==> src/rtl/seq_alu.sv <==
// seq_alu: registered ALU with valid/ready input, out_valid pulse and persistent C/Z/N/V flags.
// Define ALU_MUL_EN to build the Width-cycle shift-add multiplier (OpCode 1001) and its MUL_BUSY state.
module seq_alu #(
  parameter int Width = 8
) (
  input  logic             clk,
  input  logic             rstn,
  input  logic             in_valid,
  output logic             in_ready,
  input  logic [Width-1:0] A,
  input  logic [Width-1:0] B,
  input  logic [3:0]       OpCode,
  input  logic [1:0]       ra,
  output logic             out_valid,
  output logic [Width-1:0] Out,
  output logic [Width-1:0] Hi,
  output logic             C,
  output logic             Z,
  output logic             N,
  output logic             V
);
  localparam int M = Width - 1;
  localparam logic [Width:0] ONE = (Width+1)'(1);

  logic [Width-1:0] out_q, out_d, hi_q, hi_d;
  logic             c_q, c_d, z_q, z_d, n_q, n_d, v_q, v_d;
  logic             valid_q, valid_d;
  logic             accept, upd_zn;
  logic [Width:0]   sum, ext_a, ext_b, ext_c;

  assign ext_a = {1'b0, A};
  assign ext_b = {1'b0, B};
  assign ext_c = {{Width{1'b0}}, c_q};

`ifdef ALU_MUL_EN
  localparam int CntW = (Width > 1) ? $clog2(Width) : 1;

  typedef enum logic {IDLE, MUL_BUSY} state_t;
  state_t               state_q, state_d;
  logic [CntW-1:0]      cnt_q, cnt_d;
  logic [Width-1:0]     mcand_q, mcand_d;
  logic [2*Width-1:0]   prod_q, prod_d, prod_nx;
  logic [Width:0]       mul_sum;
  logic                 mul_start, mul_done;

  assign mul_start = accept && (OpCode == 4'b1001);
  assign mul_done  = (state_q == MUL_BUSY) && (cnt_q == CntW'(Width - 1));

  always_ff @(posedge clk) begin
    if (!rstn) state_q <= IDLE;
    else       state_q <= state_d;
  end

  always_comb begin
    state_d = state_q;
    case (state_q)
      IDLE:     if (mul_start) state_d = MUL_BUSY;
      MUL_BUSY: if (mul_done)  state_d = IDLE;
      default:  state_d = IDLE;
    endcase
  end

  always_comb begin
    in_ready = (state_q == IDLE);
  end

  // Low half of prod holds the remaining multiplier bits; product shifts in from the top.
  always_comb begin
    mul_sum = {1'b0, prod_q[2*Width-1:Width]} + (prod_q[0] ? {1'b0, mcand_q} : '0);
    prod_nx = {mul_sum, prod_q[Width-1:1]};
    cnt_d   = cnt_q;
    mcand_d = mcand_q;
    prod_d  = prod_q;
    if (mul_start) begin
      cnt_d   = '0;
      mcand_d = A;
      prod_d  = {{Width{1'b0}}, B};
    end else if (state_q == MUL_BUSY) begin
      cnt_d  = cnt_q + CntW'(1);
      prod_d = prod_nx;
    end
  end

  always_ff @(posedge clk) begin
    if (!rstn) begin
      cnt_q   <= '0;
      mcand_q <= '0;
      prod_q  <= '0;
    end else begin
      cnt_q   <= cnt_d;
      mcand_q <= mcand_d;
      prod_q  <= prod_d;
    end
  end
`else
  assign in_ready = 1'b1;
`endif

  assign accept = in_valid && in_ready;

  always_comb begin
    out_d   = out_q;
    hi_d    = hi_q;
    c_d     = c_q;
    z_d     = z_q;
    n_d     = n_q;
    v_d     = v_q;
    valid_d = 1'b0;
    upd_zn  = 1'b0;
    sum     = '0;
    if (accept) begin
      valid_d = 1'b1;
      hi_d    = '0;
      out_d   = B;
      case (OpCode)
        4'b0010: begin
          sum = ext_a + ext_b;
          out_d = sum[M:0]; c_d = sum[Width]; upd_zn = 1'b1;
          v_d = (A[M] == B[M]) && (sum[M] != A[M]);
        end
        4'b0011: begin
          sum = ext_a - ext_b;
          out_d = sum[M:0]; c_d = sum[Width]; upd_zn = 1'b1;
          v_d = (A[M] != B[M]) && (sum[M] != A[M]);
        end
        4'b0111: begin
          case (ra)
            2'd0: begin
              sum = ext_a + ext_b + ext_c;
              out_d = sum[M:0]; c_d = sum[Width]; upd_zn = 1'b1;
              v_d = (A[M] == B[M]) && (sum[M] != A[M]);
            end
            2'd1: begin
              sum = ext_a - ext_b - ext_c;
              out_d = sum[M:0]; c_d = sum[Width]; upd_zn = 1'b1;
              v_d = (A[M] != B[M]) && (sum[M] != A[M]);
            end
            default: ;
          endcase
        end
        4'b0100: begin out_d = A & B; upd_zn = 1'b1; end
        4'b0101: begin out_d = A | B; upd_zn = 1'b1; end
        4'b0110: begin
          case (ra)
            2'd0:    begin out_d = {B[M-1:0], c_q}; c_d = B[M]; end
            2'd1:    begin out_d = {c_q, B[M:1]};   c_d = B[0]; end
            2'd2:    begin out_d = out_q; c_d = 1'b1; end
            default: begin out_d = out_q; c_d = 1'b0; end
          endcase
        end
        4'b1000: begin
          upd_zn = 1'b1;
          case (ra)
            2'd0: out_d = ~B;
            2'd1: begin sum = {1'b0, ~B} + ONE; out_d = sum[M:0]; end
            2'd2: begin
              sum = ext_b + ONE;
              out_d = sum[M:0]; c_d = sum[Width]; v_d = ~B[M] & sum[M];
            end
            default: begin
              sum = ext_b - ONE;
              out_d = sum[M:0]; c_d = sum[Width]; v_d = B[M] & ~sum[M];
            end
          endcase
        end
`ifdef ALU_MUL_EN
        4'b1001: begin
          valid_d = 1'b0;
          out_d   = out_q;
          hi_d    = hi_q;
        end
`endif
        default: ;
      endcase
    end
`ifdef ALU_MUL_EN
    if (mul_done) begin
      valid_d = 1'b1;
      out_d   = prod_nx[M:0];
      hi_d    = prod_nx[2*Width-1:Width];
      z_d     = (prod_nx == '0);
      n_d     = prod_nx[2*Width-1];
      c_d     = (prod_nx[2*Width-1:Width] != '0);
    end
`endif
    if (upd_zn) begin
      z_d = (out_d == '0);
      n_d = out_d[M];
    end
  end

  always_ff @(posedge clk) begin
    if (!rstn) begin
      out_q   <= '0;
      hi_q    <= '0;
      c_q     <= 1'b0;
      z_q     <= 1'b0;
      n_q     <= 1'b0;
      v_q     <= 1'b0;
      valid_q <= 1'b0;
    end else begin
      out_q   <= out_d;
      hi_q    <= hi_d;
      c_q     <= c_d;
      z_q     <= z_d;
      n_q     <= n_d;
      v_q     <= v_d;
      valid_q <= valid_d;
    end
  end

  assign Out       = out_q;
  assign Hi        = hi_q;
  assign C         = c_q;
  assign Z         = z_q;
  assign N         = n_q;
  assign V         = v_q;
  assign out_valid = valid_q;

endmodule

==> config.mk <==
export PLATFORM = ihp-sg13g2
export DESIGN_NAME = seq_alu
export DESIGN_NICKNAME = d
export VERILOG_FILES = /design/src/rtl/seq_alu.sv
export SDC_FILE = /design/constraint.sdc
export NUM_CORES = 1
export LEC_CHECK = 0
export ABC_AREA = 1
export BUFFER_PORTS_ARGS = -buffer_cell sg13g2_buf_1
export CAP_MARGIN = 0
export CORE_MARGIN = 20
export CORE_UTILIZATION = 40
export DETAILED_ROUTE_END_ITERATION = 10
export GPL_ROUTABILITY_DRIVEN = 0
export SLEW_MARGIN = 5
export SYNTH_ARGS = -nofsm -noshare
export SYNTH_HDL_FRONTEND = slang
export SYNTH_SLANG_ARGS = --single-unit
==> constraint.sdc <==
create_clock -name clk -period 1.8 [get_ports clk]
set_input_delay 0 -clock clk [delete_from_list [all_inputs] [get_ports clk]]
set_output_delay 0 -clock clk [all_outputs]
set_load 0.005 [all_outputs]
==> ihp-sg13g2_excerpts/config.mk <==
# From ihp-sg13g2/config.mk (excerpt)
# The design's config.mk overrides what is set with ?=.
export DONT_USE_CELLS += \
sg13g2_lgcp_1 \
sg13g2_sighold \
sg13g2_slgcp_1 \
sg13g2_dfrbp_2
export CORE_MARGIN ?= 17.5
export PLACE_DENSITY ?= 0.65
export MIN_ROUTING_LAYER    ?= Metal2
export MAX_ROUTING_LAYER    ?= Metal5
==> ihp-sg13g2_excerpts/tech.lef <==
# From ihp-sg13g2/lef/sg13g2_tech.lef (excerpt)
LAYER Metal1
  TYPE ROUTING ;
  DIRECTION HORIZONTAL ;
  PITCH 0.42 ;
  WIDTH 0.16 ;
END Metal1
LAYER Metal2
  TYPE ROUTING ;
  DIRECTION VERTICAL ;
  PITCH 0.48 ;
  WIDTH 0.20 ;
END Metal2
LAYER Metal3
  TYPE ROUTING ;
  DIRECTION HORIZONTAL ;
  PITCH 0.42 ;
  WIDTH 0.20 ;
END Metal3
LAYER Metal4
  TYPE ROUTING ;
  DIRECTION VERTICAL ;
  PITCH 0.48 ;
  WIDTH 0.20 ;
END Metal4
LAYER Metal5
  TYPE ROUTING ;
  DIRECTION HORIZONTAL ;
  PITCH 0.42 ;
  WIDTH 0.20 ;
END Metal5
# From ihp-sg13g2/lef/sg13g2_stdcell.lef (excerpt)
SITE CoreSite
  CLASS CORE ;
  SIZE 0.48 BY 3.78 ;
END CoreSite
==> ihp-sg13g2_excerpts/setRC.tcl <==
# From ihp-sg13g2/setRC.tcl (excerpt)
# Resistance in kohm and capacitance in pF, per um of wire. Final timing uses extracted values instead.
set_layer_rc -layer Metal2 -resistance 2.53519E-03 -capacitance 1.69121E-04
set_layer_rc -layer Metal3 -resistance 1.54329E-03 -capacitance 1.82832E-04
set_layer_rc -layer Metal4 -resistance 6.31424E-04 -capacitance 1.66454E-04
set_layer_rc -layer Metal5 -resistance 6.84051E-04 -capacitance 8.57431E-05
set_wire_rc -signal -resistance 2.07259E-03 -capacitance 1.73072E-04
set_wire_rc -clock -resistance 2.48603E-03 -capacitance 1.44812E-04
==> ihp-sg13g2_excerpts/cells.lib <==
/* An excerpt, not the whole library; the values are those that the flow read. Cells: for some kinds
   of gate, the type with the most total area after synthesis of run 1. It also covers part of the
   worst setup path after layout of run 1. Some of that path's arcs have their delay table, in full.
   The other tables are samples, cut to their first index points. Other cells, attributes and tables
   are omitted. */
/* ihp-sg13g2/lib/sg13g2_stdcell_typ_1p20V_25C.lib */
library (sg13g2_stdcell_typ_1p20V_25C) {
  delay_model : table_lookup;
  capacitive_load_unit (1,pf);
  leakage_power_unit : "1pW";
  time_unit : "1ns";
  voltage_unit : "1V";
  nom_temperature : 25;
  nom_voltage : 1.2;
  operating_conditions (sg13g2_stdcell_typ_1p20V_25C) {
    process : 1;
    temperature : 25;
    voltage : 1.2;
  }
  power_lut_template (POWER_7x7ds1) {
    variable_1 : input_transition_time;
    variable_2 : total_output_net_capacitance;
  }
  lu_table_template (TIMING_DELAY_7x7ds1) {
    variable_1 : input_net_transition;
    variable_2 : total_output_net_capacitance;
  }
  power_lut_template (passive_POWER_7x1ds1) {
    variable_1 : input_transition_time;
  }
  cell (sg13g2_dfrbpq_1) {
    area : 48.9888;
    cell_leakage_power : 510.516;
    pin (Q) {
      direction : "output";
      function : "IQ";
    }
    pin (CLK) {
      direction : "input";
      capacitance : 0.00276968;
      internal_power () {
        rise_power (passive_POWER_7x1ds1) {
          index_1 ("0.0186, 0.0966, 0.174");
          values ( \
            "0.0110468, 0.0106605, 0.0106869" \
          );
        }
      }
    }
    pin (D) {
      direction : "input";
      capacitance : 0.00141962;
    }
    pin (RESET_B) {
      direction : "input";
      capacitance : 0.00508666;
    }
    ff (IQ,IQN) {
      clear : "RESET_B'";
      clocked_on : "CLK";
      next_state : "D";
    }
  }
  cell (sg13g2_inv_1) {
    area : 5.4432;
    pin (Y) {
      direction : "output";
      function : "!(A)";
      timing () {
        related_pin : "A";
        timing_sense : negative_unate;
        timing_type : combinational;
        cell_fall (TIMING_DELAY_7x7ds1) {
          index_1 ("0.0186, 0.0966, 0.174, 0.3294, 0.6408, 1.263, 2.5074");
          index_2 ("0.001, 0.0234, 0.039, 0.0648, 0.108, 0.18, 0.3");
          values ( \
            "0.0198838, 0.0721482, 0.106608, 0.163526, 0.258838, 0.417664, 0.68239", \
            "0.0396842, 0.11785, 0.155482, 0.21366, 0.309006, 0.467732, 0.732414", \
            "0.0504068, 0.151895, 0.196172, 0.259858, 0.357974, 0.517016, 0.781368", \
            "0.0639681, 0.20284, 0.259958, 0.33725, 0.447722, 0.613551, 0.87889", \
            "0.0825663, 0.278092, 0.355484, 0.457674, 0.59548, 0.788178, 1.07181", \
            "0.10692, 0.382434, 0.493138, 0.633677, 0.820791, 1.06594, 1.40599", \
            "0.138582, 0.518518, 0.678865, 0.883179, 1.1421, 1.4823, 1.92415" \
          );
        }
      }
    }
    pin (A) {
      direction : "input";
      capacitance : 0.00286745;
    }
  }
  cell (sg13g2_nand2_1) {
    area : 7.2576;
    cell_leakage_power : 81.2456;
    pin (Y) {
      direction : "output";
      function : "!(A*B)";
      timing () {
        related_pin : "B";
        timing_sense : negative_unate;
        timing_type : combinational;
        cell_fall (TIMING_DELAY_7x7ds1) {
          index_1 ("0.0186, 0.0966, 0.174, 0.3294, 0.6408, 1.263, 2.5074");
          index_2 ("0.001, 0.0234, 0.039, 0.0648, 0.108, 0.18, 0.3");
          values ( \
            "0.0350609, 0.128175, 0.191859, 0.297118, 0.473446, 0.766725, 1.25585", \
            "0.0596944, 0.16506, 0.229528, 0.335047, 0.5114, 0.805367, 1.2942", \
            "0.0739712, 0.196359, 0.264002, 0.370969, 0.547623, 0.84148, 1.33094", \
            "0.0923331, 0.247586, 0.323694, 0.43819, 0.618674, 0.913244, 1.40263", \
            "0.116725, 0.327295, 0.421046, 0.55329, 0.750662, 1.05624, 1.54838", \
            "0.151386, 0.445147, 0.56843, 0.735453, 0.970356, 1.31214, 1.83084", \
            "0.202186, 0.606791, 0.781096, 1.00635, 1.30755, 1.72415, 2.31785" \
          );
        }
      }
      internal_power () {
        related_pin : "B";
        rise_power (POWER_7x7ds1) {
          index_1 ("0.0186, 0.0966, 0.174");
          index_2 ("0.001, 0.0234");
          values ( \
            "0.00191815, 0.00206323", \
            "0.00176814, 0.00192937", \
            "0.00188254, 0.00186873" \
          );
        }
      }
    }
    pin (A) {
      direction : "input";
      capacitance : 0.00288593;
    }
    pin (B) {
      direction : "input";
      capacitance : 0.00297812;
    }
  }
  cell (sg13g2_nor2_1) {
    area : 7.2576;
    cell_leakage_power : 82.9235;
    pin (Y) {
      direction : "output";
      function : "!(A+B)";
    }
    pin (A) {
      direction : "input";
      capacitance : 0.00304068;
    }
    pin (B) {
      direction : "input";
      capacitance : 0.00291906;
    }
  }
}
Use of the excerpt's cells after synthesis of run 1
{"cell": "nand2_1", "n": 128, "total_area_um2": 929.0}
{"cell": "dfrbpq_1", "n": 13, "total_area_um2": 636.9}
{"cell": "nor2_1", "n": 56, "total_area_um2": 406.4}
{"cell": "inv_1", "n": 52, "total_area_um2": 283.0}
{"cell": "types not in the excerpt (32)", "n": 237, "total_area_um2": 2481.6}
{"cell": "all cells", "n": 486, "total_area_um2": 4736.9}

Worst setup path after layout of run 1, arc by arc
With extracted wires. A load is pins plus wire; the timer also models wire resistance, so a delay can differ from the table's value at that load.
{"block": "layout_path_start", "kind": "register to register", "launch_clk_at_ns": 0.1724}
{"cell": "dfrbpq_2", "arc": "CLK to Q", "edges": "rise to rise", "wire_delay_in_ns": 0.0000, "input_transition_ns": 0.0462, "fanout": 4, "output_load_pF": 0.0172, "arc_delay_ns": 0.2061, "t_out_ns": 0.3785}
{"cell": "inv_1", "arc": "A to Y", "edges": "rise to fall", "wire_delay_in_ns": 0.0001, "input_transition_ns": 0.0476, "fanout": 3, "output_load_pF": 0.0192, "arc_delay_ns": 0.0774, "t_out_ns": 0.4560}
{"cell": "nor3_2", "arc": "C to Y", "edges": "fall to rise", "wire_delay_in_ns": 0.0002, "input_transition_ns": 0.0699, "fanout": 3, "output_load_pF": 0.0163, "arc_delay_ns": 0.1321, "t_out_ns": 0.5884}
{"cell": "nand2_2", "arc": "B to Y", "edges": "rise to fall", "wire_delay_in_ns": 0.0003, "input_transition_ns": 0.1373, "fanout": 2, "output_load_pF": 0.0125, "arc_delay_ns": 0.0951, "t_out_ns": 0.6837}
{"cell": "nor2_2", "arc": "A to Y", "edges": "fall to rise", "wire_delay_in_ns": 0.0002, "input_transition_ns": 0.0592, "fanout": 3, "output_load_pF": 0.0141, "arc_delay_ns": 0.0929, "t_out_ns": 0.7768}
{"cell": "nand2_1", "arc": "B to Y", "edges": "rise to fall", "wire_delay_in_ns": 0.0001, "input_transition_ns": 0.0775, "fanout": 2, "output_load_pF": 0.0138, "arc_delay_ns": 0.1119, "t_out_ns": 0.8887}
{"cell": "nand2b_2", "arc": "A_N to Y", "edges": "fall to fall", "wire_delay_in_ns": 0.0002, "input_transition_ns": 0.0980, "fanout": 3, "output_load_pF": 0.0113, "arc_delay_ns": 0.1462, "t_out_ns": 1.0352}
{"cell": "nand2b_2", "arc": "A_N to Y", "edges": "fall to fall", "wire_delay_in_ns": 0.0000, "input_transition_ns": 0.0582, "fanout": 3, "output_load_pF": 0.0187, "arc_delay_ns": 0.1437, "t_out_ns": 1.1789}
{"cell": "nand2_1", "arc": "B to Y", "edges": "fall to rise", "wire_delay_in_ns": 0.0003, "input_transition_ns": 0.0741, "fanout": 1, "output_load_pF": 0.0042, "arc_delay_ns": 0.0558, "t_out_ns": 1.2351}
{"cell": "nand2_1", "arc": "B to Y", "edges": "rise to fall", "wire_delay_in_ns": 0.0000, "input_transition_ns": 0.0407, "fanout": 1, "output_load_pF": 0.0042, "arc_delay_ns": 0.0560, "t_out_ns": 1.2911}
{"cell": "a21oi_1", "arc": "A1 to Y", "edges": "fall to rise", "wire_delay_in_ns": 0.0000, "input_transition_ns": 0.0425, "fanout": 1, "output_load_pF": 0.0058, "arc_delay_ns": 0.0832, "t_out_ns": 1.3744}
{"cell": "nand2_1", "arc": "A to Y", "edges": "rise to fall", "wire_delay_in_ns": 0.0000, "input_transition_ns": 0.0757, "fanout": 1, "output_load_pF": 0.0074, "arc_delay_ns": 0.0777, "t_out_ns": 1.4522}
{"cell": "nand2_2", "arc": "A to Y", "edges": "fall to rise", "wire_delay_in_ns": 0.0001, "input_transition_ns": 0.0611, "fanout": 1, "output_load_pF": 0.0062, "arc_delay_ns": 0.0396, "t_out_ns": 1.4919}
{"cell": "nand2_2", "arc": "A to Y", "edges": "rise to fall", "wire_delay_in_ns": 0.0000, "input_transition_ns": 0.0490, "fanout": 2, "output_load_pF": 0.0146, "arc_delay_ns": 0.0681, "t_out_ns": 1.5600}
{"cell": "nand2_2", "arc": "A to Y", "edges": "fall to rise", "wire_delay_in_ns": 0.0003, "input_transition_ns": 0.0696, "fanout": 2, "output_load_pF": 0.0111, "arc_delay_ns": 0.0506, "t_out_ns": 1.6109}
{"cell": "nand2_2", "arc": "A to Y", "edges": "rise to fall", "wire_delay_in_ns": 0.0001, "input_transition_ns": 0.0443, "fanout": 1, "output_load_pF": 0.0085, "arc_delay_ns": 0.0521, "t_out_ns": 1.6632}
{"cell": "a21oi_2", "arc": "A1 to Y", "edges": "fall to rise", "wire_delay_in_ns": 0.0001, "input_transition_ns": 0.0428, "fanout": 1, "output_load_pF": 0.0040, "arc_delay_ns": 0.0593, "t_out_ns": 1.7225}
{"block": "layout_path_end", "arrival_ns": 1.7226, "required_time_ns": 1.8527, "path_slack_ns": 0.1302}

==> flow_summary.toml, run 1 <==
[outcome]
status = "completed"

[timing]
final.setup.worst_slack_ns = 0.130
maxSlewViolCount = 0
tightest_slew_ns = 0.278
period_share_pct = 92.8
min_period_ns = 1.67
finClkSkew_ns = 0.000558
hold_violations = 0
drv_fanout = 0
fmax_mhz = 599
max_slew_margin_pct = 88.9
setup_viol = 0

[power_and_ir_drop]
power_density_mw_per_mm2 = 178
leakage_nw = 386
peakVddDrop_mv = 8.44

[critical_path]
cp-start-kind = "flop"
crit_required_ns = 1.85
arrival_ns = 1.72
critical_path.max_fanout = 4
end_kind = "flop"
regToRegStartpoint = "C"
critPathKind = "flop to flop"
crit_path_start = "C"

[cts]
htreeDepth = 1
worstSkewPairLatency_ns = 0.17
cts_made_buffers = 3
cts-root-buf = "buf_4"
cts_sinks = 13
clockBufferDepth = 2
cts_tree = "built"
clk_pin_slew_ns = 0.05
hold_buffers = 0

[drt]
wl_metal3_mm = 6.07
wl_metal2_mm = 6.24
routed-via-count = 3365
drc = 0
dr.pass1.iters = 4
highest_layer = "Metal5"
wire_per_inst_um = 22.3
initialDrtViolationCount = 241
drt-total-wl_mm = 12.9
dr_wl_metal4_um = 621
viasPerCell = 5.81
ant_nets = 0

[logic_synthesis]
synth-compound-area-share_pct = 17.7
avgSynthCellArea_um2 = 9.75
synthXorXnorAreaFrac_pct = 6.43
yosys.area.top_type = "nand2_1"
synth_cell_types = 36
synth_area_mm2 = 0.00474
synthCells = 486
synthMuxAreaShare_pct = 0
synth_comb_area_leader = "simple AND/OR/NAND/NOR gates"
ys.flop_type = "dfrbpq_1"
seq_area_frac_synth_pct = 13.4
synth_top_area_share_pct = 19.6
yosys.area_share.simple_pct = 48.2
ys_ff_latch = 13
netlist_top_cells_area = "nand2_1, dfrbpq_1, nor2_1"
ys_warn_count = 1

[die]
io_pins = 47
die_w_um = 149
die-area_mm2 = 0.0221
n_tap_cell = 0
fp-row-count = 28
start_util_pct = 41.3
fp.coreArea_mm2 = 0.0115
die_y_um = 149

[final_layout]
finish.utilization_pct = 46.6
syn_to_final_growth_pct = 12.9
fin_nets = 605
drive_gt1_share_pct = 7.08
diodes = 0

[placed_design]
place_ws_ns = -0.0560
portBuffers = 37
dp_hpwl_mm = 11.1

[min_path]
hp-class = "input port to flop"
timing.hold.worst.start = "rstn"

[global_routing]
overflow = 0
antenna_found_initial = 0
grt_max_degree = 9
grt_pass1_wl_mm = 20.5
grt_pass1_vias = 3343
grt.total_usage_pct = 8.03

[flow_run]
max_cap_violations = 0
==> layout make-up <==
type | count | area, um2
clock buffer | 3 | 43.5
timing repair buffer | 97 | 711
sequential | 13 | 639
clock inverter | 1 | 5.44
tie | 22 | 160
multi-input combinational | 385 | 3460
fill | 810 | 6130
inverter | 58 | 330
==> flip-flops by register name, indices dropped and copies added, names as in the netlist <==
name,cells
N,1
Out,8
out_valid,1
Z,1
C,1
V,1
==> logic make-up after synthesis <==
group | after synthesis
AOI/OAI and AO/OA | 84
xor gates and xnor gates | 21
buffers and inverters | 86
DFF | 13
other | 2
and+or+nand+nor | 280
==> report_power, final <==
group	switching, mW	internal (mW)	total (mW)
combinational	0.262	0.144	0.406
sequential	0.00926	0.413	0.422
clock	0.0603	0.0631	0.124
total	0.332	0.620	0.952
==> per-layer routing <==
metal / vias to the layer above / global-route usage, %
Metal1: 1743 / -
Metal2: 1503 / 19.8
Metal3: 117 / 13.1
Metal4: 2 / 0
Metal5: - / 0
==> synthesized netlist by cell type (all sizes together) (5+ instances only) <==
| library cell | instances |
|---|---|
| a21oi | 30 |
| a221oi | 7 |
| buf | 28 |
| nand4 | 9 |
| nand2b | 14 |
| o21ai | 33 |
| nor2b | 5 |
| nor3 | 7 |
| nand2 | 139 |
| nor2 | 59 |
| nand3 | 35 |
| inv | 58 |
| xnor2 | 17 |
| a22oi | 12 |
| dfrbpq | 13 |
==> through the flow <==
stage	TNS [ns]	hold slack, ns	power, mW	area [um2]	cells
final	0	0.0855	0.952	5350	579
after floorplan	0	0.155	0.710	4880	506
after global placement	-0.0182	0.230	0.813	5240	572
after detailed placement	-0.0560	0.234	0.816	5240	572
after CTS	0	0.0905	0.940	5290	576
after global routing	-0.0119	0.100	1.01	5350	579
==> final timing paths <==
kind / to / slack [ns] / cells after the start
worst max register to register: Z / 0.13 / 16
worst min-delay path: out_valid / 0.09 / 3
worst min register to register: Z / 0.33 / 2
worst max-delay path: Z / 0.13 / 16
==> worst max-delay path: stages, from the launching register on <==
cell	delay (ns)
dfrbpq_2	0.21
inv_1	0.08
nor3_2	0.13
nand2_2	0.10
nor2_2	0.09
nand2_1	0.11
nand2b_2	0.15
nand2b_2	0.14
nand2_1	0.06
nand2_1	0.06
a21oi_1	0.08
nand2_1	0.08
nand2_2	0.04
nand2_2	0.07
nand2_2	0.05
nand2_2	0.05
a21oi_2	0.06
==> cells in the final DEF (no fill, tap or decap) <==
cell        n
dfrbpq_2    1
nor2b_1     5
inv_2       5
and2_1      2
nor2_2      6
nand4_1     9
a22oi_1    12
xnor2_1    17
nand2b_2    3
or2_1       1
buf_1      93
nand3b_1    2
a21oi_2     2
xor2_1      4
a221oi_1    7
nand3_1    35
nand2b_1   11
inv_1      53
buf_4       3
o21ai_1    33
tielo       8
a21o_1      2
nor4_1      4
nor2_1     53
or2_2       1
inv_4       1
tiehi      14
buf_2       4
nand2_2    14
and3_1      2
nor3_1      6
nor3_2      1
dfrbpq_1   12
nand2_1   125
a21oi_1    28
==> timing repair <==
action | 4_1_cts | 5_1_grt
setup endpoints to repair | 0 | 5
setup buffers | 0 | 3
gates resized for setup | 0 | 11
endpoints found under the hold margin | 0 | 0
Power figures use the tool's default switching activity.
==> run 2: changes to the inputs <==
--- a/config.mk
+++ b/config.mk
@@ -12,6 +12,7 @@
 export CORE_UTILIZATION = 40
 export DETAILED_ROUTE_END_ITERATION = 10
 export GPL_ROUTABILITY_DRIVEN = 0
+export REMOVE_ABC_BUFFERS = 1
 export SLEW_MARGIN = 5
 export SYNTH_ARGS = -nofsm -noshare
 export SYNTH_HDL_FRONTEND = slang
==> run 2 against run 1 <==
Net effect:
- fmax rose by 1.5%
- worst setup slack improved by 0.025 ns
- wire length fell by 0.83%
- sequential power barely moved
- via count rose by 3.4%
- sequential share of layout area barely moved
- largest power group unchanged
- highest routed layer unchanged
==> flow_summary.toml, run 2 (synthesis results as in run 1) <==
[critical_path]
path_cells = "inv_2 -> nor2_2 -> inv_1 -> nor2_2 -> nand2_2 -> nor2_2 -> nand2_2 -> or2_2 -> nand2b_2 -> inv_2 -> nand2_2 -> nand3_1 -> nand2_1 -> nand2_2 -> nand2_2 -> nand2_2 -> nand2_2 -> a21oi_2"
crit_path_start = "C"
critPathKind = "flop to flop"
worst-path-buf-inv = 3
path_depth = 18
cp-start-kind = "flop"
crit_required_ns = 1.86
slowest_delay_ns = 0.21
critPathMostFrequentCell = "nand2_2"
end_kind = "flop"
arrival_ns = 1.71
r2r_cells = 18
crit_slowest_cell = "dfrbpq_2"
critical_path.max_fanout = 4
regToRegStartpoint = "C"
cp_top_family = "simple AND/OR/NAND/NOR gates"

[global_routing]
grt_max_degree = 9
antenna_found_initial = 0
grt_pass1_wl_mm = 20.0
grt_pass1_vias = 3264
grt.total_usage_pct = 7.84
overflow = 0

[drt]
dr_wl_metal4_um = 952
dr.pass1.iters = 5
drc = 0
drt-total-wl_mm = 12.8
routed-via-count = 3479
wl_metal2_mm = 5.91
highest_layer = "Metal5"
wire_per_inst_um = 22.2
initialDrtViolationCount = 234
ant_nets = 0
viasPerCell = 6.02
wl_metal3_mm = 5.79

[cts]
cts_made_buffers = 3
cts-root-buf = "buf_4"
cts_setup_buffers = 0
clockBufferDepth = 2
hold_buffers = 0
htreeDepth = 1
worstSkewPairLatency_ns = 0.18
cts_sinks = 13
cts_tree = "built"
clk_pin_slew_ns = 0.05

[die]
die_y_um = 149
die_w_um = 149
start_util_pct = 41.3
fp.coreArea_mm2 = 0.0115
n_tap_cell = 0
fp-row-count = 28
io_pins = 47
die-area_mm2 = 0.0221

[final_layout]
final_common_cell = "nand2_1"
final_cell_mix = "nand2_1, buf_1, nor2_1"
diodes = 0
final_cells = 578
largest_reg_flops = 8
fin_nets = 604
syn_to_final_growth_pct = 12.7
drive_gt1_share_pct = 7.09

[min_path]
whs_path_depth = 3
timing.hold.worst.start = "rstn"
hp-class = "input port to flop"

[timing]
fmax_mhz = 608
max_slew_margin_pct = 86.7
period_share_pct = 91.4
maxSlewViolCount = 0
hold_violations = 0
setup_viol = 0
min_period_ns = 1.65
finClkSkew_ns = 0.00343
whs_ns = 0.0816
tightest_slew_ns = 0.332
drv_fanout = 0

[flow_run]
max_cap_violations = 0

[power_and_ir_drop]
power_density_mw_per_mm2 = 179
leakage_nw = 390
p_total_mw = 0.954
peakVddDrop_mv = 9.13

[outcome]
status = "completed"

[placed_design]
dp.cells = 574
portBuffers = 37
dp_hpwl_mm = 11.0
==> run 2: what timing repair did <==
item,4_1_cts,5_1_grt
hold endpoints to repair,0,0
gates resized for setup,0,9
setup endpoints to repair,0,5
==> run 2: stage by stage <==
stage	cell area [um2]	utilization (%)	setup WS, ns	TNS, ns
CTS	5310	46.3	0.0203	0
global placement	5270	45.9	-0.0100	-0.0100
detailed placement	5270	45.9	-0.0266	-0.0513
global route	5340	46.5	-0.00597	-0.00597
finish	5340	46.5	0.155	0
floorplan	4560	-	0.183	0
==> run 2: path summary, 6_finish.rpt <==
kind                                   to  slack, ns
worst max register to register          Z       0.15
worst min register to register          N       0.32
worst min-delay path            out_valid       0.08
worst max-delay path                    Z       0.15
==> run 2: cell type report <==
type / instances / area, um2
Clock buffer: 3 / 43.5
Clock inverter: 1 / 5.44
Fill cell: 777 / 6140
Inverter: 58 / 332
Multi-Input combinational cell: 385 / 3450
Sequential cell: 13 / 639
Tie cell: 22 / 160
Timing Repair Buffer: 96 / 713
==> run 2: metal layers <==
layer | vias up | GRT usage, %
Metal1 | 1747 | -
Metal2 | 1568 | 19.6
Metal3 | 155 | 12.2
Metal4 | 9 | 0.148
Metal5 | - | 0.228
==> run 2: worst min-delay path, stage by stage <==
cell and delay, ns:
buf_1 0.14, nand2_1 0.07, inv_1 0.03
==> run 2: report_power, final <==
| part | switching, mW | internal (mW) |
|---|---|---|
| clock network | 0.0680 | 0.0633 |
| logic | 0.257 | 0.144 |
| registers | 0.00917 | 0.412 |
==> run 3: changes to the inputs <==
--- a/config.mk
+++ b/config.mk
@@ -9,11 +9,14 @@
 export BUFFER_PORTS_ARGS = -buffer_cell sg13g2_buf_1
 export CAP_MARGIN = 0
 export CORE_MARGIN = 20
-export CORE_UTILIZATION = 40
+export CORE_UTILIZATION = 50
 export DETAILED_ROUTE_END_ITERATION = 10
 export GPL_ROUTABILITY_DRIVEN = 0
+export HOLD_SLACK_MARGIN = 0.1
+export PLACE_DENSITY = 0.7
 export REMOVE_ABC_BUFFERS = 1
 export SLEW_MARGIN = 5
 export SYNTH_ARGS = -nofsm -noshare
 export SYNTH_HDL_FRONTEND = slang
 export SYNTH_SLANG_ARGS = --single-unit
+export TNS_END_PERCENT = 1
==> run 3 against run 2 <==
Net effect:
- largest power group unchanged
- utilization is 13 points higher
- critical path type is now input port to flop
- sequential cell count did not move
- design area increased by 1.5%
- fmax is 0.13% higher
- die area down 15%
- global-route usage is 1.2 points higher
- critical path depth did not move
- worst setup slack better by 0.0021 ns
==> flow_summary.toml, run 3 (synthesis results as in run 1) <==
[outcome]
status = "completed"

[global_routing]
metal2_usage_pct = 22.3
grt.total_usage_pct = 9.07
grt_pass1_vias = 3368
use_metal4_pct = 0
grt_pass1_wl_mm = 20.3
grt_max_degree = 9
busiest_layer = "Metal2"
antenna_found_initial = 0
gr-usage-metal3_pct = 14.9
overflow = 0

[final_layout]
syn_to_final_growth_pct = 14.4
stdcell_area_mm2 = 0.00542
final_cells = 584
final_cell_mix = "nand2_1, buf_1, inv_1"
final_common_cell = "nand2_1"
largest_reg_flops = 8
fin_nets = 610
drive_gt1_share_pct = 8.05
diodes = 0

[cts]
clk_pin_slew_ns = 0.04
cts_sinks = 13
htreeDepth = 1
cts-root-buf = "buf_4"
worstSkewPairLatency_ns = 0.17
cts_made_buffers = 3
cts_tree = "built"
clockBufferDepth = 2

[drt]
ant_nets = 0
viasPerCell = 5.93
dr.pass1.iters = 5
drt-total-wl_mm = 12.7
drc = 0
initialDrtViolationCount = 247
routed-via-count = 3463
wire_per_inst_um = 21.7

[placed_design]
dp_hpwl_mm = 10.9
dp.cells = 575
dpl-instance-area_mm2 = 0.00528
place_ws_ns = -0.0374
portBuffers = 37

[die]
die_w_um = 137
die-area_mm2 = 0.0189
n_tap_cell = 0
io_pins = 47
start_util_pct = 51.7
die_y_um = 137
fp-row-count = 25
fp.coreArea_mm2 = 0.00916

[critical_path]
worst-path-buf-inv = 1
slowest_delay_ns = 0.14
end_kind = "flop"
critPathKind = "input port to flop"
path_cells = "buf_1 -> nand2_1 -> a21oi_2 -> nand2_1 -> nand3_1 -> nand3_1 -> nand3_1 -> nand2_1 -> nand2b_1 -> nand2b_2 -> nand2_1 -> a22oi_1 -> nand2_1 -> nand2_1 -> nand2_1 -> a21oi_1 -> nand2_2 -> a21oi_2"
crit_slowest_cell = "nand3_1"
cp_top_family = "simple AND/OR/NAND/NOR gates"
cp-start-kind = "input port"
critical_path.max_fanout = 6
crit_required_ns = 1.85
critPathMostFrequentCell = "nand2_1"
arrival_ns = 1.70

[power_and_ir_drop]
pwr-share-clk_pct = 12.8
p_sw_share_pct = 34.7
p_int_mw = 0.625
p_total_mw = 0.959
power_frac_seq_pct = 43.9
peakVddDrop_mv = 3.33
power.switching_mw = 0.333
combPwrFrac_pct = 43.3
power_density_mw_per_mm2 = 177
leakage_nw = 246

[timing]
min_period_ns = 1.64
setup_viol = 0
maxSlewViolCount = 0
fmax_mhz = 609
max_slew_margin_pct = 87.5
finClkSkew_ns = 0.00344
final.setup.worst_slack_ns = 0.157
drv_fanout = 0
hold_violations = 0
tightest_slew_ns = 0.313
period_share_pct = 91.3

[flow_run]
max_cap_violations = 0

[min_path]
hp-class = "input port to flop"
## run 3: cell types whose count changed in the layout (fill, tap and decap cells not counted), moves of 3 or more
cell and delta:
buf_1 +5, nand2_1 -3, nand2_2 +3, nor2_1 -3
nor2_2 +3
## run 3: power groups by stage
stage,combinational (mW),sequential [mW],clock (mW)
after global routing,0.462,0.422,0.137
final,0.415,0.421,0.123
after floorplan,0.247,0.424,0
after global placement,0.388,0.426,0
after CTS,0.399,0.421,0.124
after detailed placement,0.396,0.426,0
## run 3: final cells by class
class                      instances  area, um2
multi-input combinational        385       3480
fill                             572       3740
clock inverter                     1       5.44
tie                               22        160
inverter                          58        330
sequential                        13        637
clock buffer                       3       43.5
timing repair buffer             102        766
## run 3: per-stage QoR
stage | TNS [ns] | utilization (%) | hold slack [ns]
floorplan | 0 | - | 0.0794
finish | 0 | 59.2 | 0.116
CTS | 0 | 58.3 | 0.109
global placement | -0.0176 | 57.6 | 0.222
global route | -0.0175 | 59.2 | 0.124
detailed placement | -0.0374 | 57.6 | 0.225
## run 3: repair_timing
action	CTS	global route
hold buffers	1	0
gates resized for setup	0	13
setup buffers	0	4
endpoints found under the hold margin	2	0
endpoints found under the setup margin	0	4
## run 3: per-layer routing
metal | wire [um] | share of wire [%] | vias up
Metal1 | - | - | 1757
Metal2 | 5870 | 46 | 1533
Metal3 | 5800 | 46 | 173
Metal4 | 992 | 7.8 | 0
Metal5 | 0 | 0 | -
## run 3: path summary, 6_finish.rpt
kind,startpoint,endpoint,slack (ns),cells past startpoint
max reg2reg,C,Z,0.17,16
min reg2reg,Z,Z,0.31,2
max,B[1],Z,0.16,18
min,in_valid,out_valid,0.12,3
## run 3: worst register-to-register path, stage by stage, from the launching register on
cell and delay [ns]:
dfrbpq_1 0.19, inv_1 0.07, nor2_2 0.08, inv_1 0.05
nor2_2 0.07, nand2_2 0.07, nor2_2 0.10, nand2_2 0.08
or2_2 0.15, nand2b_2 0.14, nand2_1 0.06, nand2_1 0.08
nand2_1 0.05, nand2_1 0.09, a21oi_1 0.10, nand2_2 0.07
a21oi_2 0.05
